--- config.mk ---
export PLATFORM = ihp-sg13g2
export DESIGN_NAME = simd_upstream_packetizer
export DESIGN_NICKNAME = d
export VERILOG_FILES = /design/src/rtl/simd_upstream_packetizer.sv
export SDC_FILE = /design/constraint.sdc
export NUM_CORES = 1
export LEC_CHECK = 0
export CORE_MARGIN = 20
export CORE_UTILIZATION = 35
export CTS_CLUSTER_SIZE = 4
export DETAILED_ROUTE_END_ITERATION = 10
export DONT_BUFFER_PORTS = 1
export HOLD_SLACK_MARGIN = 0.02
export PLACE_DENSITY = 0.52
export SLEW_MARGIN = 5
export SYNTH_ARGS = -nofsm -noshare
export SYNTH_HDL_FRONTEND = slang
export SYNTH_SLANG_ARGS = --single-unit
--- constraint.sdc ---
create_clock -name clk -period 3.5 [get_ports clk]
set_clock_uncertainty 0.1 [all_clocks]
set_input_delay 0.875 -clock clk [delete_from_list [all_inputs] [get_ports clk]]
set_output_delay 0.875 -clock clk [all_outputs]
set_load 0.02 [all_outputs]
--- src/rtl/simd_upstream_packetizer.sv ---
// Frames SIMD result words into upstream stack-bus packets (SOP/MOP/EOP/SOM) behind an 8-entry FIFO.
// Optional trailing XOR checksum beat: define SIMD_UPSTREAM_PACKETIZER_CHECKSUM_EN.
`ifndef STACK_UP_INTF_TYPE_RANGE
`define STACK_UP_INTF_TYPE_RANGE 1:0
`endif
`ifndef STACK_UP_INTF_DATA_RANGE
`define STACK_UP_INTF_DATA_RANGE 31:0
`endif
`ifndef STACK_UP_INTF_OOB_DATA_RANGE
`define STACK_UP_INTF_OOB_DATA_RANGE 7:0
`endif
`ifndef COMMON_STD_INTF_CNTL_RANGE
`define COMMON_STD_INTF_CNTL_RANGE 1:0
`endif

module simd_upstream_packetizer #(
    parameter int FIFO_DEPTH = 8
) (
    input  logic                                   clk,
    input  logic                                   reset_poweron,
    input  logic                                   simd__sui__cmd_valid,
    output logic                                   sui__simd__cmd_ready,
    input  logic [7:0]                             simd__sui__cmd_len,
    input  logic [`STACK_UP_INTF_TYPE_RANGE]       simd__sui__cmd_type,
    input  logic [`STACK_UP_INTF_OOB_DATA_RANGE]   simd__sui__cmd_oob,
    input  logic                                   simd__sui__valid,
    output logic                                   sui__simd__ready,
    input  logic [`STACK_UP_INTF_DATA_RANGE]       simd__sui__data,
    output logic                                   sui__sti__valid,
    output logic [`COMMON_STD_INTF_CNTL_RANGE]     sui__sti__cntl,
    output logic [`STACK_UP_INTF_TYPE_RANGE]       sui__sti__type,
    output logic [`STACK_UP_INTF_DATA_RANGE]       sui__sti__data,
    output logic [`STACK_UP_INTF_OOB_DATA_RANGE]   sui__sti__oob_data,
    input  logic                                   sti__sui__ready,
    output logic                                   sui__simd__pkt_done
);
    localparam int AW = $clog2(FIFO_DEPTH);
    localparam logic [1:0] CNTL_MOP = 2'b00;
    localparam logic [1:0] CNTL_SOP = 2'b01;
    localparam logic [1:0] CNTL_EOP = 2'b10;
    localparam logic [1:0] CNTL_SOM = 2'b11;

    typedef enum logic [1:0] {
        IDLE  = 2'd0,
        SEND  = 2'd1
`ifdef SIMD_UPSTREAM_PACKETIZER_CHECKSUM_EN
        , CKSUM = 2'd2
`endif
    } state_t;

    state_t                               state_q;
    logic                                 cmd_ready_q;
    logic                                 done_q;
    logic [8:0]                           len_q;
    logic [8:0]                           rem_q;
    logic [`STACK_UP_INTF_TYPE_RANGE]     type_q;
    logic [`STACK_UP_INTF_OOB_DATA_RANGE] oob_q;
`ifdef SIMD_UPSTREAM_PACKETIZER_CHECKSUM_EN
    logic [`STACK_UP_INTF_DATA_RANGE]     acc_q;
`endif

    // FIFO: the extra pointer bit separates full from empty when the indices match
    logic [`STACK_UP_INTF_DATA_RANGE] mem_q [FIFO_DEPTH];
    logic [AW:0]                      wr_ptr_q, rd_ptr_q;
    logic                             empty, full, push, pop;
    logic [`STACK_UP_INTF_DATA_RANGE] head;

    assign empty = (wr_ptr_q == rd_ptr_q);
    assign full  = (wr_ptr_q[AW] != rd_ptr_q[AW]) && (wr_ptr_q[AW-1:0] == rd_ptr_q[AW-1:0]);
    assign push  = simd__sui__valid && !full;
    assign head  = mem_q[rd_ptr_q[AW-1:0]];

    logic cmd_hs, send_hs, last_beat;
    logic [8:0] cmd_len9;

    assign cmd_hs    = simd__sui__cmd_valid && cmd_ready_q;
    assign send_hs   = (state_q == SEND) && !empty && sti__sui__ready;
    assign pop       = send_hs;
    assign last_beat = (rem_q == 9'd1);
    assign cmd_len9  = (simd__sui__cmd_len == 8'd0) ? 9'd256 : {1'b0, simd__sui__cmd_len};

    always_ff @(posedge clk) begin
        if (push) mem_q[wr_ptr_q[AW-1:0]] <= simd__sui__data;
    end

    always_ff @(posedge clk or negedge reset_poweron) begin
        if (!reset_poweron) begin
            wr_ptr_q <= '0;
            rd_ptr_q <= '0;
        end else begin
            if (push) wr_ptr_q <= wr_ptr_q + 1'b1;
            if (pop)  rd_ptr_q <= rd_ptr_q + 1'b1;
        end
    end

    always_ff @(posedge clk or negedge reset_poweron) begin
        if (!reset_poweron) begin
            state_q     <= IDLE;
            cmd_ready_q <= 1'b1;
            done_q      <= 1'b0;
            len_q       <= '0;
            rem_q       <= '0;
            type_q      <= '0;
            oob_q       <= '0;
`ifdef SIMD_UPSTREAM_PACKETIZER_CHECKSUM_EN
            acc_q       <= '0;
`endif
        end else begin
            done_q <= 1'b0;
            case (state_q)
                IDLE: begin
                    if (cmd_hs) begin
                        len_q       <= cmd_len9;
                        rem_q       <= cmd_len9;
                        type_q      <= simd__sui__cmd_type;
                        oob_q       <= simd__sui__cmd_oob;
                        cmd_ready_q <= 1'b0;
                        state_q     <= SEND;
`ifdef SIMD_UPSTREAM_PACKETIZER_CHECKSUM_EN
                        acc_q       <= '0;
`endif
                    end
                end
                SEND: begin
                    if (send_hs) begin
                        rem_q <= rem_q - 9'd1;
`ifdef SIMD_UPSTREAM_PACKETIZER_CHECKSUM_EN
                        acc_q <= acc_q ^ head;
                        if (last_beat) state_q <= CKSUM;
`else
                        if (last_beat) begin
                            state_q     <= IDLE;
                            cmd_ready_q <= 1'b1;
                            done_q      <= 1'b1;
                        end
`endif
                    end
                end
`ifdef SIMD_UPSTREAM_PACKETIZER_CHECKSUM_EN
                CKSUM: begin
                    if (sti__sui__ready) begin
                        state_q     <= IDLE;
                        cmd_ready_q <= 1'b1;
                        done_q      <= 1'b1;
                    end
                end
`endif
                default: state_q <= IDLE;
            endcase
        end
    end

    // Framing is a pure function of registered state, so a stalled beat holds steady
    logic [1:0]                       cntl_d;
    logic                             valid_d;
    logic [`STACK_UP_INTF_DATA_RANGE] data_d;

    always_comb begin
        cntl_d  = CNTL_MOP;
        valid_d = 1'b0;
        data_d  = '0;
        if (state_q == SEND && !empty) begin
            valid_d = 1'b1;
            data_d  = head;
`ifdef SIMD_UPSTREAM_PACKETIZER_CHECKSUM_EN
            if (len_q == 9'd1 || rem_q == len_q) cntl_d = CNTL_SOP;
            else                                 cntl_d = CNTL_MOP;
`else
            if (len_q == 9'd1)       cntl_d = CNTL_SOM;
            else if (rem_q == len_q) cntl_d = CNTL_SOP;
            else if (last_beat)      cntl_d = CNTL_EOP;
            else                     cntl_d = CNTL_MOP;
`endif
        end
`ifdef SIMD_UPSTREAM_PACKETIZER_CHECKSUM_EN
        else if (state_q == CKSUM) begin
            valid_d = 1'b1;
            data_d  = acc_q;
            cntl_d  = CNTL_EOP;
        end
`endif
    end

    assign sui__simd__cmd_ready = cmd_ready_q;
    assign sui__simd__ready     = !full;
    assign sui__simd__pkt_done  = done_q;
    assign sui__sti__valid      = valid_d;
    assign sui__sti__cntl       = cntl_d;
    assign sui__sti__data       = data_d;
    assign sui__sti__type       = type_q;
    assign sui__sti__oob_data   = oob_q;

endmodule
==> flow_summary.yaml, run 1 <==
die:
  die_x_um: 308
  rows: 70
  taps: 0
  die_y_um: 308
  ios: 103
  start_util: 0.356
  design.die.area_um2: 95100
  coreArea_um2: 70900
setup_path:
  arrival_ns: 2.10
  cp.depth: 6
  crit_buf_inv: 2
  r2r_cells: 8
  required_ns: 2.52
  crit_path_start_kind: "flip-flop"
  path_cells: "buf_1 > buf_1 > mux4_1 > nor2b_1 > a21oi_1 > nor2_1"
  critPathMaxStageDelay_ns: 0.46
  cp_max_fo: 8
  crit_end: "sui__sti__data[21]"
  crit_type: "reg -> out"
  reg2reg_slack_ns: 1.26
  r2r-start: "rd_ptr_q[1]"
  cpMaxStageDelayCell: "buf_1"
  cpMostUsedCell: "buf_1"
  cp-startpoint: "rd_ptr_q[0]"
  path_delay_family: "buffers and inverters"
  reg2reg_to: "mem_q[6][9]"
  worstSetupEndpointType: "primary output"
clocking:
  htreeDepth: 4
  cts_inserted_buffers: 91
  postCtsSetupBuffers: 0
  ctsResizeCount: 0
  clock-sinks: 295
  clk_pin_slew_ns: 0.02
  cts-root-buf: "buf_8"
  cts_tree: "built"
  cts_hold_buffers: 0
  clock_path_buffers: 3
  clk_latency_ns: 0.40
synth:
  yosysWarnings: 1
  synth-seq-cells: 295
  syn_avg_cell_area_um2: 26.2
  synth.largest_area_cell: "dfrbpq_1"
  synth-seq-area-share: 0.574
  syn_inst: 960
  syn_area_um2: 25200
  synthTopCellsByArea: "dfrbpq_1 57%, mux2_1 20%, mux4_1 9.7%"
  synthFlopType: "dfrbpq_1"
  yosysTopAreaCellShare: 0.574
  synth_common_cells: "295 x dfrbpq_1, 274 x mux2_1, 64 x mux4_1"
  yosys.cell_types.count: 32
  yosysMostFrequentCell: "dfrbpq_1"
worst_hold_path:
  hp-class: "reg -> reg"
routing:
  wl_metal4_um: 410
  wl_metal2_um: 22400
  post_drt_via_cell_ratio: 5.96
  drt-pass1-iter-count: 4
  wl_metal3_um: 22400
  route.detailed.drc: 0
  routed-via-count: 7806
  drt_iter0_drc: 219
  wirelength_um: 45200
  final_antenna_net_count: 0
  wl_per_cell_um: 34.5
power:
  p_sw_frac: 0.224
  power_switching_mw: 3.83
  ir_drop_uv: 6800
  power_frac_comb: 0.247
  seq_power_share: 0.438
  intPower_mw: 13.3
  power_density_nw_per_um2: 552
  p_leak_nw: 2750
  clkPwrFrac: 0.315
sta:
  fin_hold_ws_ns: 0.201
  min_period_ns: 3.08
  setup_viol: 0
  tns_ns: 0
  min_period_over_period: 0.880
  drv_fanout: 1
  hold_violations: 0
  slew_viol_final: 0
  rsz0062_at_grt: "false"
  clock.fmax_mhz: 325
  relSlewSlack: 0.801
  tightestPinTransition_ns: 0.499
finish:
  drive_gt1_frac: 0.0932
  nets: 1359
  synthToLayoutAreaGrowth_pct: 23.3
  antenna_cells: 0
run_status:
  violations: "fanout limit"
  status: "complete, but fails checks"
grt:
  grt_pass1_vias: 8810
  grt_max_degree: 40
  grt_antenna_before_repair: 0
  overflow: 0
  grt_pass1_wl_um: 67600
  grtUsageTotal: 0.0630
place:
  dp_hpwl_um: 31800
  io_buffer_count: 0
  gp_congestion: 0.473
flow_run:
  max_cap_viol_count: 0
[final cells by class]
class / instances / area [µm²]
repair buffers: 98 / 831
fillers: 3993 / 39800
flip-flops and latches: 295 / 14500
clock buffers: 97 / 4380
inverters: 13 / 70.8
multi-input cells: 549 / 9460
clock inverters: 1 / 5.44
tie cells: 256 / 1860
[through the flow]
step	std cells	instance area (µm²)	utilization	power (mW)	setup slack, ns
floorplan	1215	27000	-	10.8	1.39
global placement	1211	26700	0.376	11.8	0.818
detailed placement	1211	26700	0.376	11.9	0.793
CTS	1309	31100	0.438	17.3	0.323
global route	1309	31100	0.438	17.9	0.125
finish	1309	31100	0.438	17.1	0.421
[worst min path at each step]
stage	cells past startpoint	to	startpoint	slack, ns
floorplan	1	wr_ptr_q[3]	wr_ptr_q[3]	0.18
global placement	1	wr_ptr_q[3]	wr_ptr_q[3]	0.20
detailed placement	1	wr_ptr_q[3]	wr_ptr_q[3]	0.20
CTS	1	wr_ptr_q[3]	wr_ptr_q[3]	0.20
global route	1	wr_ptr_q[3]	wr_ptr_q[3]	0.21
finish	1	wr_ptr_q[3]	wr_ptr_q[3]	0.20
[worst register-to-register path, delay by kind of cell (launching register included)]
kind	cells	stage delay, ns
buffers and inverters	3	0.80
AND/OR/NAND/NOR	3	0.59
flip-flops	1	0.26
multiplexers	1	0.23
XOR/XNOR	1	0.15
[registers in the layout, summed over array words and instances (netlist names)]
name and count:
rd_ptr_q 4, mem_q 256, sui__simd__pkt_done 1, len_q 9, rem_q 9, sui__simd__cmd_ready 1, sui__sti__type 2, wr_ptr_q 4
sui__sti__oob_data 8, state_q 1
[power by group through the flow]
stage / Combinational [mW] / Clock [mW] / Sequential (mW)
2_1_floorplan: 3.56 / 0 / 7.28
3_3_place_gp: 4.30 / 0 / 7.54
3_5_place_dp: 4.30 / 0 / 7.55
4_1_cts: 4.33 / 5.45 / 7.53
5_1_grt: 4.64 / 5.60 / 7.64
6_report: 4.23 / 5.40 / 7.51
[cell families after synthesis]
logic type,Yosys count,share of synthesized area
buffers and inverters,115,0.0506
DFF,295,0.574
other,1,0.000288
AOI/OAI and AO/OA,57,0.0213
xor gates and xnor gates,22,0.0127
muxes,338,0.294
and+or+nand+nor,132,0.0475
[placed cells by master, fill, tap and decap left out, types with 2 or more instances in the layout]
master / n
mux4_1: 64
xnor2_1: 12
buf_16: 96
tiehi: 256
a21oi_1: 40
nor3_2: 4
inv_1: 14
nor2_1: 42
xor2_1: 10
buf_1: 80
buf_2: 2
and3_1: 3
and2_1: 5
nand2b_1: 3
o21ai_1: 10
nand2_1: 11
buf_4: 16
nor4_1: 6
or3_1: 2
nand4_1: 8
a21o_1: 2
dfrbpq_1: 295
nor2b_1: 32
mux2_1: 274
a22oi_1: 4
nor3_1: 4
nand3_1: 8
[per-layer routing]
| layer | track usage | share of wire |
|---|---|---|
| Metal5 | 0 | 0 |
| Metal4 | 0 | 0.0091 |
| Metal3 | 0.113 | 0.49 |
| Metal2 | 0.142 | 0.50 |
Power figures use the tool's default switching activity.
==> run 2: changes to the inputs <==
- CORE_MARGIN: 20 -> 17
- CORE_UTILIZATION: 35 -> 40
- PLACE_DENSITY: 0.52 -> 0.57
==> run 2 against run 1 <==
Compared with the run above:
- the run still ends with fanout limit unresolved
- total power fell by 0.54%
- sequential cell count is the same
- critical endpoint is now sui__sti__data[20]
- global-route usage rose by 0.82 points
- sequential power about the same
- combinational power decreased by 3%
- setup slack lost 0.076 ns
==> flow_summary.yaml, run 2 (synthesized netlist as in run 1, its figures left out) <==
run_status:
  status: "complete, but fails checks"
  violations: "fanout limit"
setup_path:
  required_ns: 2.52
  critPathMaxStageDelay_ns: 0.35
  path_cells: "buf_2 > buf_1 > buf_1 > mux4_1 > nor2b_1 > a21oi_1 > nor2_1"
  crit_type: "reg -> out"
  r2r-start: "rd_ptr_q[0]"
  crit_path_start_kind: "flip-flop"
  cpMostUsedCell: "buf_1"
  cp_max_fo: 8
  cp-startpoint: "rd_ptr_q[0]"
  cpMaxStageDelayCell: "buf_1"
  worstSetupEndpointType: "primary output"
  arrival_ns: 2.18
finish:
  fin_cells: 1301
  fin_util: 0.503
  final_cell_mix: "295 x dfrbpq_1, 274 x mux2_1, 256 x tiehi"
  antenna_cells: 0
  synthToLayoutAreaGrowth_pct: 22.8
  drive_gt1_frac: 0.0892
  multi_input_area_um2: 9460
  fin_area_um2: 30900
  largest_reg_flops: 256
  nets: 1351
  fillCellCount: 3190
  mostFrequentLayoutCell: "dfrbpq_1"
  ff_latch_area_um2: 14500
clocking:
  clock_path_buffers: 3
  clock-sinks: 295
  postCtsSetupBuffers: 0
  cts_tree: "built"
  cts_hold_buffers: 0
  clk_pin_slew_ns: 0.02
  htreeDepth: 4
  clk_latency_ns: 0.40
  ctsResizeCount: 0
  cts-root-buf: "buf_8"
  cts_inserted_buffers: 91
die:
  die_y_um: 285
  taps: 0
  die_x_um: 285
  ios: 103
  coreArea_um2: 61600
  rows: 65
  start_util: 0.409
  design.die.area_um2: 81200
place:
  gp_congestion: 0.471
  io_buffer_count: 0
  dp_hpwl_um: 30800
  placed_cells: 1203
  place_area_um2: 26600
power:
  power_density_nw_per_um2: 551
  ir_drop_uv: 5130
  p_leak_nw: 2180
routing:
  post_drt_via_cell_ratio: 5.97
  wl_per_cell_um: 33.3
  routed-via-count: 7771
  route.detailed.drc: 0
  drt_iter0_drc: 286
  wirelength_um: 43300
  drt-pass1-iter-count: 4
  final_antenna_net_count: 0
grt:
  grtUsageTotal: 0.0712
  grtUsagemetal4: 0
  busiest_layer: "Metal2"
  grt_antenna_before_repair: 0
  grt_pass1_wl_um: 66100
  grtUsagemetal3: 0.122
  overflow: 0
  grt_max_degree: 40
  grt_pass1_vias: 8735
  metal2_usage: 0.167
sta:
  slew_viol_final: 0
  rsz0062_at_grt: "false"
  setup_viol: 0
  hold_violations: 0
  min_period_ns: 3.15
  relSlewSlack: 0.798
  clock.fmax_mhz: 317
  tightestPinTransition_ns: 0.506
  drv_fanout: 1
  min_period_over_period: 0.901
  tns_ns: 0
worst_hold_path:
  min_from: "wr_ptr_q[3]"
  hp-class: "reg -> reg"
flow_run:
  max_cap_viol_count: 0
==> run 2: cell count changes in the layout (fill, tap and decap cells not counted), sizes merged <==
| cell | previous run | this run |
|---|---|---|
| buf | 195 | 187 |
==> run 2: path summary, 6_finish.rpt <==
path | cells after the start | end | slack [ns]
setup reg to reg | 8 | mem_q[6][8] | 1.27
hold reg to reg | 1 | wr_ptr_q[3] | 0.20
min in group asynchronous | 0 | len_q[3] | 0.47
hold / removal | 1 | wr_ptr_q[3] | 0.20
setup / recovery | 7 | sui__sti__data[20] | 0.35
max in group asynchronous | 0 | rd_ptr_q[1] | 2.80
==> run 2: critical path, delay by kind of cell, from the launching register on <==
| kind | cells | cell delay [ns] |
|---|---|---|
| flip-flops | 1 | 0.31 |
| AO/OA/AOI/OAI | 1 | 0.05 |
| buffers and inverters | 3 | 0.89 |
| multiplexers | 1 | 0.24 |
| AND/OR/NAND/NOR | 2 | 0.29 |
==> run 2: through the flow <==
step | hold WS, ns | total power, mW | setup slack, ns
6_report | 0.204 | 17.0 | 0.345
5_1_grt | 0.223 | 17.8 | 0.131
4_1_cts | 0.207 | 17.2 | 0.260
3_5_place_dp | 0.202 | 11.7 | 0.699
3_3_place_gp | 0.198 | 11.7 | 0.743
2_1_floorplan | 0.182 | 10.8 | 1.39
==> run 2: layout make-up <==
class	instances	share of cell area
clock inverter	1	0.000176
inverter	13	0.00229
multi-input combinational	549	0.306
sequential	295	0.467
timing repair buffer	90	0.0232
clock buffer	97	0.141
tie	256	0.0600
==> run 2: where the power goes <==
group	internal (mW)	switching [mW]
combinational	2.38	1.74
sequential	6.87	0.660
clock	3.99	1.41
==> run 2: routing by layer <==
layer | share of wire | routed length [µm]
Metal5 | 0 | 0
Metal4 | 0.0014 | 60
Metal3 | 0.47 | 20400
Metal2 | 0.53 | 22900
==> run 3: changes to the inputs <==
- CORE_UTILIZATION: 40 -> 49
- CTS_CLUSTER_DIAMETER: not set -> 100
- PLACE_DENSITY: 0.57 -> 0.64
==> run 3 against run 2 <==
Compared with the run above:
- count of clock-buffer cells in the layout unchanged
- critical path depth up 1
- clock power down 0.7%
- cell count up 0.31%
- routed wire length down 5.0%
- the flow still finishes with violations (fanout limit)
- via count up 1.3%
- design area up 0.23%
- global-route usage up 0.94 points
- total power about the same
- maximum frequency down 2.5%
- combinational power up 1%
==> flow_summary.yaml, run 3 (synthesized netlist as in run 1, its figures left out) <==
run_status:
  status: "complete, but fails checks"
  violations: "fanout limit"
finish:
  antenna_cells: 0
  largest_reg_flops: 256
  synthToLayoutAreaGrowth_pct: 23.1
  mostFrequentLayoutCell: "dfrbpq_1"
  final_cell_mix: "295 x dfrbpq_1, 274 x mux2_1, 256 x tiehi"
  fin_cells: 1305
  fillCellCount: 2266
  ff_latch_area_um2: 14500
  nets: 1355
  drive_gt1_frac: 0.0950
  multi_input_area_um2: 9460
place:
  io_buffer_count: 0
  gp_congestion: 0.492
  dp_hpwl_um: 29200
  placed_cells: 1207
grt:
  grtUsageTotal: 0.0806
  grt_pass1_vias: 8831
  grt_antenna_before_repair: 0
  grt_pass1_wl_um: 64100
  overflow: 0
  grt_max_degree: 40
sta:
  min_period_over_period: 0.924
  setup_viol: 0
  slew_viol_final: 0
  rsz0062_at_grt: "false"
  clock.fmax_mhz: 309
  relSlewSlack: 0.825
  min_period_ns: 3.23
  tns_ns: 0
  drv_fanout: 1
  tightestPinTransition_ns: 0.439
  hold_violations: 0
routing:
  routed-via-count: 7871
  drt_iter0_drc: 348
  post_drt_via_cell_ratio: 6.03
  drt-pass1-iter-count: 4
  wl_metal3_um: 19400
  wl_metal4_um: 222
  wirelength_um: 41100
  final_antenna_net_count: 0
  wl_metal2_um: 21500
  route.detailed.drc: 0
  wl_per_cell_um: 31.5
setup_path:
  arrival_ns: 2.26
  cp-startpoint: "rd_ptr_q[0]"
  r2r-start: "rd_ptr_q[0]"
  reg2reg_slack_ns: 1.25
  crit_path_start_kind: "flip-flop"
  reg2reg_to: "mem_q[5][0]"
  crit_type: "reg -> out"
  cp_max_fo: 8
  r2r_cells: 8
  worstSetupEndpointType: "primary output"
  required_ns: 2.52
power:
  seq_power_share: 0.442
  intPower_mw: 13.3
  p_leak_nw: 1500
  power_switching_mw: 3.74
  p_sw_frac: 0.220
  clkPwrFrac: 0.315
  power_density_nw_per_um2: 549
  power_frac_comb: 0.244
  ir_drop_uv: 15700
clocking:
  cts-root-buf: "buf_8"
  htreeDepth: 4
  clk_pin_slew_ns: 0.02
  postCtsSetupBuffers: 0
  cts_hold_buffers: 0
  clock-sinks: 295
  ctsResizeCount: 0
  clock_path_buffers: 3
  clk_latency_ns: 0.40
  cts_inserted_buffers: 91
  cts_tree: "built"
die:
  rows: 59
  taps: 0
  die_y_um: 261
  start_util: 0.500
  ios: 103
  coreArea_um2: 50400
  die_x_um: 261
  design.die.area_um2: 68000
worst_hold_path:
  min_from: "wr_ptr_q[3]"
  hold_path_end: "wr_ptr_q[3]"
  hp-class: "reg -> reg"
  hold_depth: 1
flow_run:
  max_cap_viol_count: 0
-- run 3: how the worst max path moves through the flow --
stage / to / cells past startpoint
floorplan: sui__sti__data[15] / 6
global placement: sui__sti__data[8] / 8
detailed placement: sui__sti__data[8] / 8
CTS: sui__sti__data[8] / 8
global route: sui__sti__data[3] / 8
finish: sui__sti__data[8] / 8
-- run 3: metal layers --
metal	vias to the layer above	track usage	part of all wire
Metal2	3629	0.189	0.52
Metal5	-	0	0
Metal4	0	0	0.0054
Metal1	4186	-	-
Metal3	56	0.138	0.47
-- run 3: power by group through the flow --
stage                     clock (mW)  combinational [mW]  sequential, mW
final                           5.36                4.15            7.53
after global routing            5.55                4.52            7.68
after CTS                       5.40                4.22            7.55
after detailed placement           0                4.18            7.57
after global placement             0                4.15            7.56
after floorplan                    0                3.56            7.28
-- run 3: area by class of cell --
| cell class | instances | share of cell area |
|---|---|---|
| flip-flops and latches | 295 | 0.466 |
| multi-input cells | 549 | 0.305 |
| clock buffers | 97 | 0.141 |
| tie cells | 256 | 0.0599 |
| repair buffers | 94 | 0.0254 |
| inverters | 13 | 0.00228 |
| clock inverters | 1 | 0.000175 |
-- run 3: per-stage QoR --
stage	area, µm²	utilization	setup slack [ns]	hold slack (ns)	total power, mW
after global placement	26600	0.528	0.673	0.196	11.7
after global routing	31000	0.615	0.0485	0.220	17.8
final	31000	0.615	0.266	0.208	17.0
after floorplan	27000	-	1.39	0.182	10.8
after detailed placement	26600	0.528	0.627	0.203	11.8
after CTS	31000	0.615	0.181	0.209	17.2
-- run 3: critical path: stages, from the launching register on --
cell and delay [ns]:
dfrbpq_1 0.30, buf_1 0.28, buf_2 0.26, buf_1 0.39, mux4_1 0.32, nor2b_1 0.08
a21oi_1 0.07, nor2_1 0.05, buf_4 0.10
